## src/rtl/hyperbus_req_scheduler_pkg.sv

```systemverilog
// hyperbus_sched_pkg: shared types and default parameters for the HyperBus request scheduler.
package hyperbus_sched_pkg;
    localparam int DefNumReq        = 3;
    localparam int DefAddrWidth     = 32;
    localparam int DefLenWidth      = 8;
    localparam int DefRecoverCycles = 4;
    localparam int DefMaxRtStreak   = 4;
    localparam int DefTimeoutCycles = 1024;

    typedef enum logic [1:0] {IDLE, CMD, XFER, RECOVER} sched_state_e;

    typedef struct packed {
        logic [DefAddrWidth-1:0] addr;
        logic                    write;
        logic [DefLenWidth-1:0]  len;
    } hb_cmd_t;
endpackage

```

## src/rtl/hyperbus_req_scheduler_rr_pick.sv

```systemverilog
// hyperbus_rr_pick: first valid index at or after ptr, wrapping to the lowest valid index.
module hyperbus_rr_pick #(
    parameter int N = 3,
    parameter int W = $clog2(N)
) (
    input  logic [N-1:0] valid,
    input  logic [W-1:0] ptr,
    output logic [W-1:0] idx
);
    logic [N-1:0] masked;

    always_comb begin
        masked = '0;
        idx    = '0;
        for (int i = 0; i < N; i++) masked[i] = valid[i] && (i >= int'(ptr));
        for (int i = N - 1; i >= 0; i--) if (valid[i]) idx = W'(i);
        for (int i = N - 1; i >= 0; i--) if (masked[i]) idx = W'(i);
    end
endmodule

```

## src/rtl/hyperbus_req_scheduler.sv

```systemverilog
// hyperbus_req_scheduler: shares one HyperBus PHY command channel among requesters with
// RT-first round-robin arbitration, a non-RT starvation bound, a CS# recovery gap and a watchdog.
module hyperbus_req_scheduler
    import hyperbus_sched_pkg::*;
#(
    parameter int NumReq        = DefNumReq,
    parameter int AddrWidth     = DefAddrWidth,
    parameter int LenWidth      = DefLenWidth,
    parameter int RecoverCycles = DefRecoverCycles,
    parameter int MaxRtStreak   = DefMaxRtStreak,
    parameter int TimeoutCycles = DefTimeoutCycles
) (
    input  logic                          clk_i,
    input  logic                          rst_i,
    input  logic [NumReq-1:0]             req_valid_i,
    output logic [NumReq-1:0]             req_ready_o,
    input  logic [NumReq-1:0]             req_rt_i,
    input  logic [NumReq*AddrWidth-1:0]   req_addr_i,
    input  logic [NumReq-1:0]             req_write_i,
    input  logic [NumReq*LenWidth-1:0]    req_len_i,
    output logic                          phy_valid_o,
    input  logic                          phy_ready_i,
    output logic [AddrWidth-1:0]          phy_addr_o,
    output logic                          phy_write_o,
    output logic [LenWidth-1:0]           phy_len_o,
    input  logic                          phy_done_i,
    output logic [$clog2(NumReq)-1:0]     grant_id_o,
    output logic                          busy_o,
    output logic                          timeout_o
);
    localparam int IdW = $clog2(NumReq);
    localparam int StW = $clog2(MaxRtStreak + 1);
    localparam int WdW = $clog2(TimeoutCycles + 1);
    localparam int RcW = $clog2(RecoverCycles + 1);

    sched_state_e      state, state_d;
    hb_cmd_t           cmd_q;
    logic [IdW-1:0]    win, win_q, ptr_rt, ptr_nrt, rt_idx, nrt_idx, ptr_nxt;
    logic [NumReq-1:0] rt_valid, nrt_valid;
    logic [StW-1:0]    streak;
    logic [WdW-1:0]    wdog;
    logic [RcW-1:0]    rcnt;
    logic              rt_q, use_nrt, accept, wd_fire;

    assign rt_valid  = req_valid_i & req_rt_i;
    assign nrt_valid = req_valid_i & ~req_rt_i;

    hyperbus_rr_pick #(.N(NumReq)) u_rt_pick  (.valid(rt_valid),  .ptr(ptr_rt),  .idx(rt_idx));
    hyperbus_rr_pick #(.N(NumReq)) u_nrt_pick (.valid(nrt_valid), .ptr(ptr_nrt), .idx(nrt_idx));

    // A full RT streak yields to waiting non-RT ports; an empty RT class also falls back to non-RT.
    assign use_nrt = (|nrt_valid && streak == StW'(MaxRtStreak)) || ~|rt_valid;
    assign win     = use_nrt ? nrt_idx : rt_idx;
    assign accept  = state == CMD && phy_ready_i;
    assign wd_fire = state == XFER && wdog == WdW'(TimeoutCycles - 1);
    assign ptr_nxt = (win_q == IdW'(NumReq - 1)) ? '0 : win_q + IdW'(1);

    assign phy_valid_o = state == CMD;
    assign req_ready_o = accept ? NumReq'(1) << win_q : '0;
    assign phy_addr_o  = AddrWidth'(cmd_q.addr);
    assign phy_write_o = cmd_q.write;
    assign phy_len_o   = LenWidth'(cmd_q.len);
    assign grant_id_o  = win_q;
    assign busy_o      = state != IDLE;
    assign timeout_o   = wd_fire && !phy_done_i;

    always_ff @(posedge clk_i or posedge rst_i)
        if (rst_i) state <= IDLE;
        else state <= state_d;

    always_comb begin
        state_d = state;
        case (state)
            IDLE:    state_d = |req_valid_i ? CMD : IDLE;
            CMD:     state_d = phy_ready_i ? XFER : CMD;
            XFER:    state_d = (phy_done_i || wd_fire) ? RECOVER : XFER;
            RECOVER: state_d = (rcnt == RcW'(RecoverCycles - 1)) ? IDLE : RECOVER;
            default: state_d = IDLE;
        endcase
    end

    always_ff @(posedge clk_i or posedge rst_i)
        if (rst_i) begin
            cmd_q   <= '0;
            win_q   <= '0;
            rt_q    <= 1'b0;
            ptr_rt  <= '0;
            ptr_nrt <= '0;
            streak  <= '0;
            wdog    <= '0;
            rcnt    <= '0;
        end else begin
            if (state == IDLE && |req_valid_i) begin
                win_q <= win;
                rt_q  <= req_rt_i[win];
                cmd_q <= '{addr:  DefAddrWidth'(req_addr_i[win*AddrWidth +: AddrWidth]),
                           write: req_write_i[win],
                           len:   DefLenWidth'(req_len_i[win*LenWidth +: LenWidth])};
            end
            if (accept) begin
                if (rt_q) ptr_rt <= ptr_nxt;
                else ptr_nrt <= ptr_nxt;
                streak <= !rt_q ? '0 : (streak == StW'(MaxRtStreak)) ? streak : streak + StW'(1);
            end
            wdog <= (state == XFER) ? wdog + WdW'(1) : '0;
            rcnt <= (state == RECOVER) ? rcnt + RcW'(1) : '0;
        end

    // The latched command is only valid while its requester keeps holding the request.
    a_req_hold: assert property (@(posedge clk_i) disable iff (rst_i)
        state == CMD |-> req_valid_i[win_q]);
endmodule
```

## config.mk

```make
export PLATFORM = asap7
export DESIGN_NAME = hyperbus_req_scheduler
export DESIGN_NICKNAME = d
export VERILOG_FILES = /design/src/rtl/hyperbus_req_scheduler_pkg.sv /design/src/rtl/hyperbus_req_scheduler_rr_pick.sv /design/src/rtl/hyperbus_req_scheduler.sv
export SDC_FILE = /design/constraint.sdc
export NUM_CORES = 1
export LEC_CHECK = 0
export BUFFER_PORTS_ARGS = -buffer_cell BUFx4_ASAP7_75t_R
export CAP_MARGIN = 40
export CORE_MARGIN = 1.2
export CORE_UTILIZATION = 40
export CORNER = WC
export DETAILED_ROUTE_END_ITERATION = 7
export GPL_ROUTABILITY_DRIVEN = 0
export PLACE_DENSITY = 0.67
export SYNTH_ARGS = -nofsm -noshare
export SYNTH_HDL_FRONTEND = slang
export SYNTH_SLANG_ARGS = --single-unit
```

## constraint.sdc

```tcl
# times in ps, capacitances in fF
create_clock -name clk_i -period 1040 [get_ports clk_i]
set_input_delay 208 -clock clk_i [delete_from_list [all_inputs] [get_ports clk_i]]
set_output_delay 208 -clock clk_i [all_outputs]
set_load 10 [all_outputs]
```

==> reports/qor.csv, run 1 <==
stage,metric,value,unit
routing,route.m3.wl,811,um
layout,final_nets,820,
hold_path,hold_start,rt_q,
clock_network,clock_latency,93,ps
worst_setup_path,startpoint,wdog[0],
timing,slew_headroom,18.7,%
grt,grt_use_m4,2.96,%
hold_path,min_path_type,register to register,
yosys,seq_area_frac_synth,40.2,%
run_status,status,"complete, no violations",
yosys,synth-async-reset-ratio,100,%
routing,wl_m2,626,um
clock_network,postCtsSetupBuffers,0,
clock_network,clock_path_buffers,2,
grt,use_m2,20.1,%
layout,drive_gt1_share,46.8,%
routing,viasPerCell,6.86,
layout,n_fill_cell,859,
yosys,yosys_most_used_dff,DFFASRHQNx1,
routing,antenna_left,0,
floorplan,die_h,15.0,um
worst_setup_path,crit_family,simple AND/OR/NAND/NOR gates,
yosys,yosysTopAreaCellShare,40.2,%
routing,vias,5375,
clock_network,clock_sinks,67,
timing,finalHoldViolations,0,
layout,area_delta_synth_final,36.8,%
floorplan,dieArea,224,um2
yosys,synth_area,63.2,um2
timing,finalCriticalPeriod,809,ps
worst_setup_path,r2r-start,streak[2],
timing,max_freq,1240,MHz
yosys,yosysMostFrequentCell,INVx1,
clock_network,cts.htree.levels,3,
routing,wl_per_cell,2.23,um
routing,wirelength,1750,um
floorplan,ios,182,
yosys,ys_ff_latch,67,
timing,rsz0062_at_grt,no,
clock_network,cts.clk_slew.worst_paths,34,ps
routing,drc,0,
routing,dr.pass1.iters,4,
timing,drv_slew,0,
floorplan,die_x,15.0,um
layout,instances_no_fill,784,
placed_design,dp.cells,768,
worst_setup_path,path_buf_inv,1,
worst_setup_path,cpMostUsedCell,OR3x1,
placed_design,portBuffers,181,
placed_design,place_hpwl,1340,um
yosys,ys_top_cells_by_area,"DFFASRHQNx1 40%, OA211x2 7.4%, AO21x1 6.9%, AO222x2 6.9%, INVx1 6.6%",
grt,busiest_layer,M2,
grt,grt_max_degree,43,
worst_setup_path,worst-path-max-fanout,5,
yosys,ys_top_cells_by_count,"96 x INVx1, 67 x DFFASRHQNx1, 50 x AO21x1",
worst_setup_path,cp.arrival,601,ps
power,switching_share,45.7,%
routing,detail_route.iter0.violations,128,
power,switching_power,0.183,mW
worst_setup_path,required,832,ps
yosys,synthCells,462,
floorplan,design.core.area,156,um2
timing,tns,0,ps
worst_setup_path,worstSetupEndpointType,output port,
grt,grt_first_pass_wirelength,2660,um
grt,m3_usage,17.7,%
clock_network,cts_root_buf,BUFx4,
grt,grt.overflow.total,0,
floorplan,start_util,40.6,%
worst_setup_path,slowest_delay,120,ps
yosys,yosysTopAreaCell,DFFASRHQNx1,
clock_network,cts_buffers,9,
worst_setup_path,path_cells,"OR5x1, OR3x1, OR3x1, NOR2x1, AND3x1, AND2x2, BUFx4",
power,p_clk_share,11.6,%
yosys,postSynthAreaPerCell,0.137,um2
power,internal-power,0.217,mW
power,combPwrFrac,61.5,%
clock_network,cts_hold_buf,0,
timing,min_period_over_period,77.8,%
power,peakVddDrop,1.03,mV
clock_network,cts_resized,0,
timing,setup_viol,0,
flow_run,max_cap_violations,0,
power,p_leak,865,nW
floorplan,num_rows,46,
worst_setup_path,crit_slowest_cell,DFFASRHQNx1,
grt,track_usage,9.29,%
timing,worstMarginPinSlew,260,ps
yosys,yosys_warnings,1,
routing,wl_m4,176,um
yosys,yosys.cell_types.count,35,
grt,grt_pass1_vias,5177,
power,seqPwrFrac,26.9,%
clock_network,cts_tree,built,
worst_setup_path,cp-start-kind,register,
worst_setup_path,path_class,register to output port,
timing,fin_worst_skew,6.47,ps
power,power_density,4630,nW/um2
layout,diodes,0,
## per-layer routing
| metal | vias to the layer above | part of all wire [%] |
|---|---|---|
| M7 | - | 0 |
| M3 | 388 | 46 |
| M4 | 119 | 10 |
| M6 | 0 | 0 |
| M1 | 2017 | - |
| M5 | 0 | 7.5 |
| M2 | 2851 | 36 |
## worst reg2reg max path, stage by stage, from the launching register on
cell and delay (ps):
DFFASRHQNx1 107, INVx1 28, AND3x1 56, AO211x2 121, OAI21x1 111, BUFx3 93, AO21x1 65, AO222x2 63
## final timing paths
check / end / slack, ps / cells after the start
max in group asynchronous: ptr_nrt[1] / 679 / 3
worst max-delay path: timeout_o / 231 / 7
min in group asynchronous: phy_addr_o[19] / 166 / 2
worst min-delay path: rt_q / 100 / 1
worst min register to register: rt_q / 100 / 1
worst max register to register: phy_len_o[2] / 388 / 7
## metrics by stage
step	setup WS [ps]	power, mW	hold slack (ps)	utilization, %	area [um2]
finish	231	0.401	100	55.6	86.5
global route	210	0.414	106	55.6	86.5
CTS	228	0.403	101	55.6	86.5
detailed placement	245	0.357	101	54.4	84.6
global placement	252	0.354	101	54.4	84.6
floorplan	378	0.301	89.3	-	66.1
## layout by cell type, fill, tap and decap left out, drive strengths merged
| cell | instances |
|---|---|
| BUF | 199 |
| INV | 100 |
| DFFASRHQN | 67 |
| TIEHI | 67 |
| AO21 | 50 |
| OA211 | 40 |
| AO222 | 25 |
| AND2 | 20 |
| AOI211 | 19 |
| AND3 | 18 |
| NAND2 | 17 |
| OA22 | 17 |
| NOR2 | 8 |
| OR3 | 7 |
| OAI21 | 5 |
| OR2 | 5 |
| OA21 | 3 |
| OR4 | 3 |
| AO22 | 3 |
| XOR2 | 3 |
| AO32 | 2 |
| AO211 | 2 |
| AO221 | 2 |
| AOI21 | 2 |
| OA222 | 1 |
| AO31 | 1 |
| OA31 | 1 |
| AND4 | 1 |
| NAND3 | 1 |
| AOI22 | 1 |
| OR5 | 1 |
| XNOR2 | 1 |
## cell families (layout without fill, tap and decap cells)
kind of cell           Yosys count  after routing  synth area share, %
other                            1             67               0.0692
AND/OR/NAND/NOR                 81             81                 11.6
buffers and inverters          135            299                 11.6
flip-flops                      67             67                 40.2
AO/OA/AOI/OAI                  174            174                 35.6
XOR/XNOR                         4              4                 1.01
## flip-flops by register name, summed over array words and instances (netlist names), 2 cells and up
signal	count
phy_addr_o	32
grant_id_o	2
ptr_nrt	2
state	2
streak	3
rcnt	3
wdog	11
phy_len_o	8
ptr_rt	2
## area by class of cell
type | instances | area [um2] | area share [%]
multi-input cells | 259 | 30.4 | 35.2
well taps | 92 | 2.68 | 3.10
flip-flops and latches | 67 | 25.4 | 29.4
clock buffers | 12 | 1.53 | 1.77
inverters | 96 | 4.23 | 4.89
tie cells | 67 | 2.93 | 3.39
repair buffers | 187 | 18.9 | 21.9
clock inverters | 4 | 0.350 | 0.405
## power groups by stage
stage | Combinational [mW] | Clock (mW) | Sequential [mW]
after global routing | 0.255 | 0.0492 | 0.109
final | 0.247 | 0.0463 | 0.108
after CTS | 0.248 | 0.0471 | 0.108
after detailed placement | 0.247 | 0 | 0.109
after floorplan | 0.196 | 0 | 0.105
after global placement | 0.245 | 0 | 0.109
Note: power is estimated with default switching activity, not from simulation.
==> inputs of run 2 (changes only) <==
==> constraint.sdc (replaced) <==
# times in ps, capacitances in fF
create_clock -name clk_i -period 745 [get_ports clk_i]
set_input_delay 149 -clock clk_i [delete_from_list [all_inputs] [get_ports clk_i]]
set_output_delay 149 -clock clk_i [all_outputs]
set_load 10 [all_outputs]
==> reports/qor.csv, run 2 (synthesis results as in run 1) <==
stage,metric,value,unit,change
run_status,status,"complete, no violations",,
clock_network,cts.htree.levels,3,,unchanged
clock_network,clock_sinks,67,,unchanged
floorplan,num_rows,46,,unchanged
worst_setup_path,cp.arrival,567,ps,-34 ps
floorplan,die_h,15.0,um,unchanged
timing,drv_slew,0,,unchanged
timing,rsz0062_at_grt,no,,
power,peakVddDrop,1.56,mV,+52%
worst_setup_path,r2r-start,ptr_rt[0],,
timing,hold_ws,105,ps,+4.69 ps
worst_setup_path,rr_worst_depth,7,,unchanged
timing,worst_slack,29.4,ps,-202 ps
power,power_density,6390,nW/um2,+38%
routing,wirelength,1780,um,+1.7%
worst_setup_path,crit_slowest_cell,DFFASRHQNx1,,
routing,drc,0,,unchanged
flow_run,max_cap_violations,0,,unchanged
layout,mostFrequentLayoutCells,"190 x BUFx4, 95 x INVx1, 67 x DFFASRHQNx1, 67 x TIEHIx1, 50 x AO21x1",,
layout,layout_commonest_cell,BUFx4,,
timing,setup_viol,0,,unchanged
layout,largest_reg_flops,32,,unchanged
timing,slew_headroom,36.8,%,+18 points
grt,grt_pass1_vias,5304,,+2.5%
worst_setup_path,r2r_slack,199,ps,-190 ps
clock_network,cts_resized,0,,unchanged
placed_design,portBuffers,181,,unchanged
routing,viasPerCell,7.15,,+4.3%
floorplan,die_x,15.0,um,unchanged
worst_setup_path,worst-path-max-fanout,4,,-1
clock_network,cts.clk_slew.worst_paths,33,ps,about the same
worst_setup_path,cpMostUsedCell,OR3x1,,
power,p_leak,873,nW,+0.95%
routing,dr.pass1.iters,4,,unchanged
worst_setup_path,slowest_delay,112,ps,-9 ps
timing,worstMarginPinSlew,202,ps,-57.9 ps
clock_network,clock_latency,91,ps,-2 ps
routing,detail_route.iter0.violations,187,,+46%
routing,antenna_left,0,,unchanged
worst_setup_path,worstSetupEndpointType,output port,,
layout,diodes,0,,unchanged
clock_network,cts_buffers,9,,unchanged
worst_setup_path,required,596,ps,-236 ps
clock_network,cts_hold_buf,0,,unchanged
floorplan,dieArea,224,um2,unchanged
worst_setup_path,cp-start-kind,register,,
timing,max_freq,1400,MHz,
worst_setup_path,path_cells,"OR5x1, OR3x1, OR3x1, NOR2x1, AND3x1, AND2x2, BUFx4",,
layout,area_delta_synth_final,37.5,%,
placed_design,place_hpwl,1350,um,+0.66%
floorplan,ios,182,,unchanged
worst_setup_path,path_class,register to output port,,
floorplan,design.core.area,156,um2,unchanged
timing,fin_worst_skew,5.58,ps,-0.884 ps
power,power,0.556,mW,+39%
timing,min_period_over_period,96.1,%,
clock_network,cts_root_buf,BUFx4,,
hold_path,min_path_type,input port to async pin,,
timing,finalCriticalPeriod,716,ps,
layout,final_nets,829,,+1.1%
routing,vias,5662,,+5.3%
grt,track_usage,9.45,%,+0.16 points
floorplan,start_util,40.6,%,unchanged
grt,grt.overflow.total,0,,unchanged
layout,drive_gt1_share,47.4,%,+0.61 points
worst_setup_path,r2r_end,phy_len_o[2],,
grt,grt_first_pass_wirelength,2700,um,+1.5%
timing,finalHoldViolations,0,,unchanged
placed_design,place_ws,107,ps,-138 ps
timing,tns,0,ps,unchanged
clock_network,clock_path_buffers,2,,unchanged
grt,grt_max_degree,48,,+12%
layout,postLayoutCoreUtil,55.9,%,+0.31 points
clock_network,cts_tree,built,,
routing,wl_per_cell,2.24,um,+0.63%
==> run 2: how the worst max path moves through the flow <==
stage	startpoint	cells past startpoint	endpoint
after floorplan	wdog[0]	6	timeout_o
after global placement	wdog[0]	7	timeout_o
after detailed placement	wdog[0]	7	timeout_o
after CTS	wdog[0]	7	timeout_o
after global routing	wdog[0]	7	timeout_o
final	wdog[0]	7	timeout_o
==> run 2: final cells by class <==
type | instances | area (um2)
fill | 871 | 68.6
multi-input combinational | 259 | 30.4
sequential | 67 | 25.4
timing repair buffer | 196 | 19.7
inverter | 96 | 4.23
tie | 67 | 2.93
tap | 92 | 2.68
clock buffer | 14 | 1.55
clock inverter | 1 | 0.0729
==> run 2: power by group <==
| group | leakage (nW) | internal, mW | switching, mW |
|---|---|---|---|
| clock network | 27.2 | 0.0292 | 0.0285 |
| logic | 690 | 0.143 | 0.204 |
| registers | 156 | 0.129 | 0.0215 |
| total | 873 | 0.301 | 0.254 |
==> run 2: worst max-delay path: cells and delay by family (launching register included) <==
kind | cells | cell delay (ps)
buf+inv | 1 | 49
flops | 1 | 112
simple gates | 6 | 313
==> run 2: metrics by stage <==
step / instance area, um2 / instances
after floorplan: 66.1 / 528
after global placement: 85.1 / 774
after detailed placement: 85.1 / 774
after CTS: 86.8 / 789
after global routing: 87.0 / 792
final: 87.0 / 792
==> run 2: what timing repair did <==
| item | 4_1_cts | 5_1_grt |
|---|---|---|
| endpoints found under the hold margin | 0 | 0 |
| setup buffers | 0 | 3 |
| setup endpoints to repair | 0 | 1 |
==> run 2: per-layer routing <==
metal | GRT usage (%) | wire, um | share of wire [%]
M7 | 0 | 0 | 0
M6 | 0 | 0 | 0
M5 | 5.21 | 139 | 7.8
M4 | 2.68 | 175 | 9.9
M3 | 17.8 | 818 | 46
M2 | 20.9 | 641 | 36
==> inputs of run 3 (changes only) <==
--- a/config.mk
+++ b/config.mk
@@ -12,7 +12,7 @@
 export CORNER = WC
 export DETAILED_ROUTE_END_ITERATION = 7
 export GPL_ROUTABILITY_DRIVEN = 0
-export PLACE_DENSITY = 0.67
+export PLACE_DENSITY = 0.75
 export SYNTH_ARGS = -nofsm -noshare
 export SYNTH_HDL_FRONTEND = slang
 export SYNTH_SLANG_ARGS = --single-unit
==> reports/qor.csv, run 3 (synthesis results as in run 1) <==
stage,metric,value,unit,change
layout,final_nets,830,,+0.12%
timing,finalHoldViolations,0,,unchanged
floorplan,die_x,15.0,um,unchanged
routing,detail_route.iter0.violations,190,,+1.6%
placed_design,dp.cells,772,,-0.26%
clock_network,clock_sinks,67,,unchanged
floorplan,design.core.area,156,um2,unchanged
timing,worstMarginPinSlew,210,ps,+7.82 ps
clock_network,cts.htree.levels,3,,unchanged
hold_path,hold_start,rt_q,,
timing,max_freq,1400,MHz,-0.17%
power,power_density,6430,nW/um2,+0.65%
routing,vias,5666,,+0.071%
clock_network,cts.clk_slew.worst_paths,33,ps,about the same
run_status,status,"complete, no violations",,
layout,drive_gt1_share,47.5,%,+0.075 points
layout,seq_area,25.4,um2,unchanged
placed_design,place_hpwl,1310,um,-2.9%
timing,tns,0,ps,unchanged
timing,setup_viol,0,,unchanged
routing,antenna_left,0,,unchanged
worst_setup_path,path_class,register to output port,,
floorplan,die_h,15.0,um,unchanged
floorplan,num_rows,46,,unchanged
layout,layout_commonest_cell,BUFx4,,
layout,n_fill_cell,804,,-7.7%
routing,drc,0,,unchanged
worst_setup_path,startpoint,wdog[3],,
worst_setup_path,cp-start-kind,register,,
worst_setup_path,cp.arrival,568,ps,about the same
placed_design,portBuffers,181,,unchanged
timing,drv_slew,0,,unchanged
grt,grt_pass1_vias,5209,,-1.8%
layout,instances_no_fill,793,,+0.13%
clock_network,cts_tree,built,,
timing,finalCriticalPeriod,717,ps,+1.18 ps
grt,grt.overflow.total,0,,unchanged
clock_network,clock_latency,92,ps,about the same
floorplan,ios,182,,unchanged
layout,diodes,0,,unchanged
routing,viasPerCell,7.15,,about the same
layout,mostFrequentLayoutCells,"190 x BUFx4, 95 x INVx1, 67 x DFFASRHQNx1, 67 x TIEHIx1, 50 x AO21x1",,
grt,track_usage,9.23,%,-0.22 points
clock_network,cts_root_buf,BUFx4,,
worst_setup_path,r2r-start,ptr_rt[0],,
layout,area_delta_synth_final,38.0,%,
timing,fin_worst_skew,6.27,ps,+0.681 ps
grt,grt_max_degree,46,,-4.2%
layout,largest_reg_flops,32,,unchanged
clock_network,clock_path_buffers,2,,unchanged
routing,wl_per_cell,2.18,um,-2.7%
power,p_leak,881,nW,+0.97%
timing,min_period_over_period,96.2,%,+0.16 points
grt,grt_first_pass_wirelength,2640,um,-2.0%
worst_setup_path,worstSetupEndpointType,output port,,
routing,dr.pass1.iters,4,,unchanged
power,peakVddDrop,1.34,mV,-14%
worst_setup_path,worst-path-max-fanout,4,,unchanged
layout,multiInputGateArea,30.4,um2,unchanged
worst_setup_path,required,596,ps,about the same
flow_run,max_cap_violations,0,,unchanged
clock_network,cts_buffers,9,,unchanged
timing,slew_headroom,34.3,%,-2.4 points
floorplan,dieArea,224,um2,unchanged
timing,rsz0062_at_grt,no,,
routing,wirelength,1730,um,-2.5%
hold_path,min_path_type,register to register,,
clock_network,cts_hold_buf,0,,unchanged
floorplan,start_util,40.6,%,unchanged
run 3: cell types whose count changed in the layout (fill, tap and decap cells not counted), sizes merged:
cell | before | now
BUF | 210 | 212
INV | 97 | 96
run 3: timing repair:
action,in CTS,in global routing
setup buffers,1,5
setup endpoints to repair,1,1
pin swaps,0,1
gates resized for setup,0,0
run 3: final timing paths:
check                            endpoint  slack (ps)  cells after the start
setup / recovery                timeout_o          28                      7
hold / removal                       rt_q         101                      1
setup reg to reg           phy_addr_o[27]         200                      7
hold reg to reg                      rt_q         101                      1
max in group asynchronous  phy_addr_o[29]         445                      3
min in group asynchronous         wdog[7]         111                      2
run 3: metrics by stage:
step / power [mW] / instance area (um2) / hold WS, ps / setup slack [ps] / utilization [%]
after detailed placement: 0.498 / 85.0 / 98.0 / 104 / 54.6
after floorplan: 0.420 / 66.1 / 89.3 / 142 / -
after CTS: 0.563 / 86.9 / 99.3 / 9.87 / 55.9
after global routing: 0.578 / 87.3 / 97.2 / 5.69 / 56.1
final: 0.562 / 87.3 / 101 / 28.2 / 56.1
after global placement: 0.495 / 85.0 / 99.9 / 112 / 54.6
run 3: area by class of cell:
cell class                 count  share of cell area [%]
tie                           67                    3.36
clock buffer                  15                    2.12
timing repair buffer         197                    22.6
multi-input combinational    259                    34.9
inverter                      96                    4.84
sequential                    67                    29.1
tap                           92                    3.07
run 3: metal layers:
layer / vias to the layer above / track usage [%] / routed length [um]
M1: 2036 / - / -
M2: 3034 / 20.5 / 592
M3: 473 / 17.0 / 792
M4: 123 / 3.52 / 210
M5: 0 / 4.52 / 134
M6: 0 / 0 / 0
M7: - / 0 / 0
run 3: where the power goes:
| group | internal (mW) | switching (mW) | leakage, nW |
|---|---|---|---|
| Sequential | 0.129 | 0.0206 | 156 |
| Clock | 0.0356 | 0.0288 | 32.8 |
| Combinational | 0.142 | 0.204 | 693 |
run 3: worst max-delay path: stages, from the launching register on:
cell,delay [ps]
DFFASRHQNx1,105
OR5x1,87
OR3x1,64
OR3x1,63
NOR2x1,27
AND3x1,44
AND2x2,32
BUFx4,50
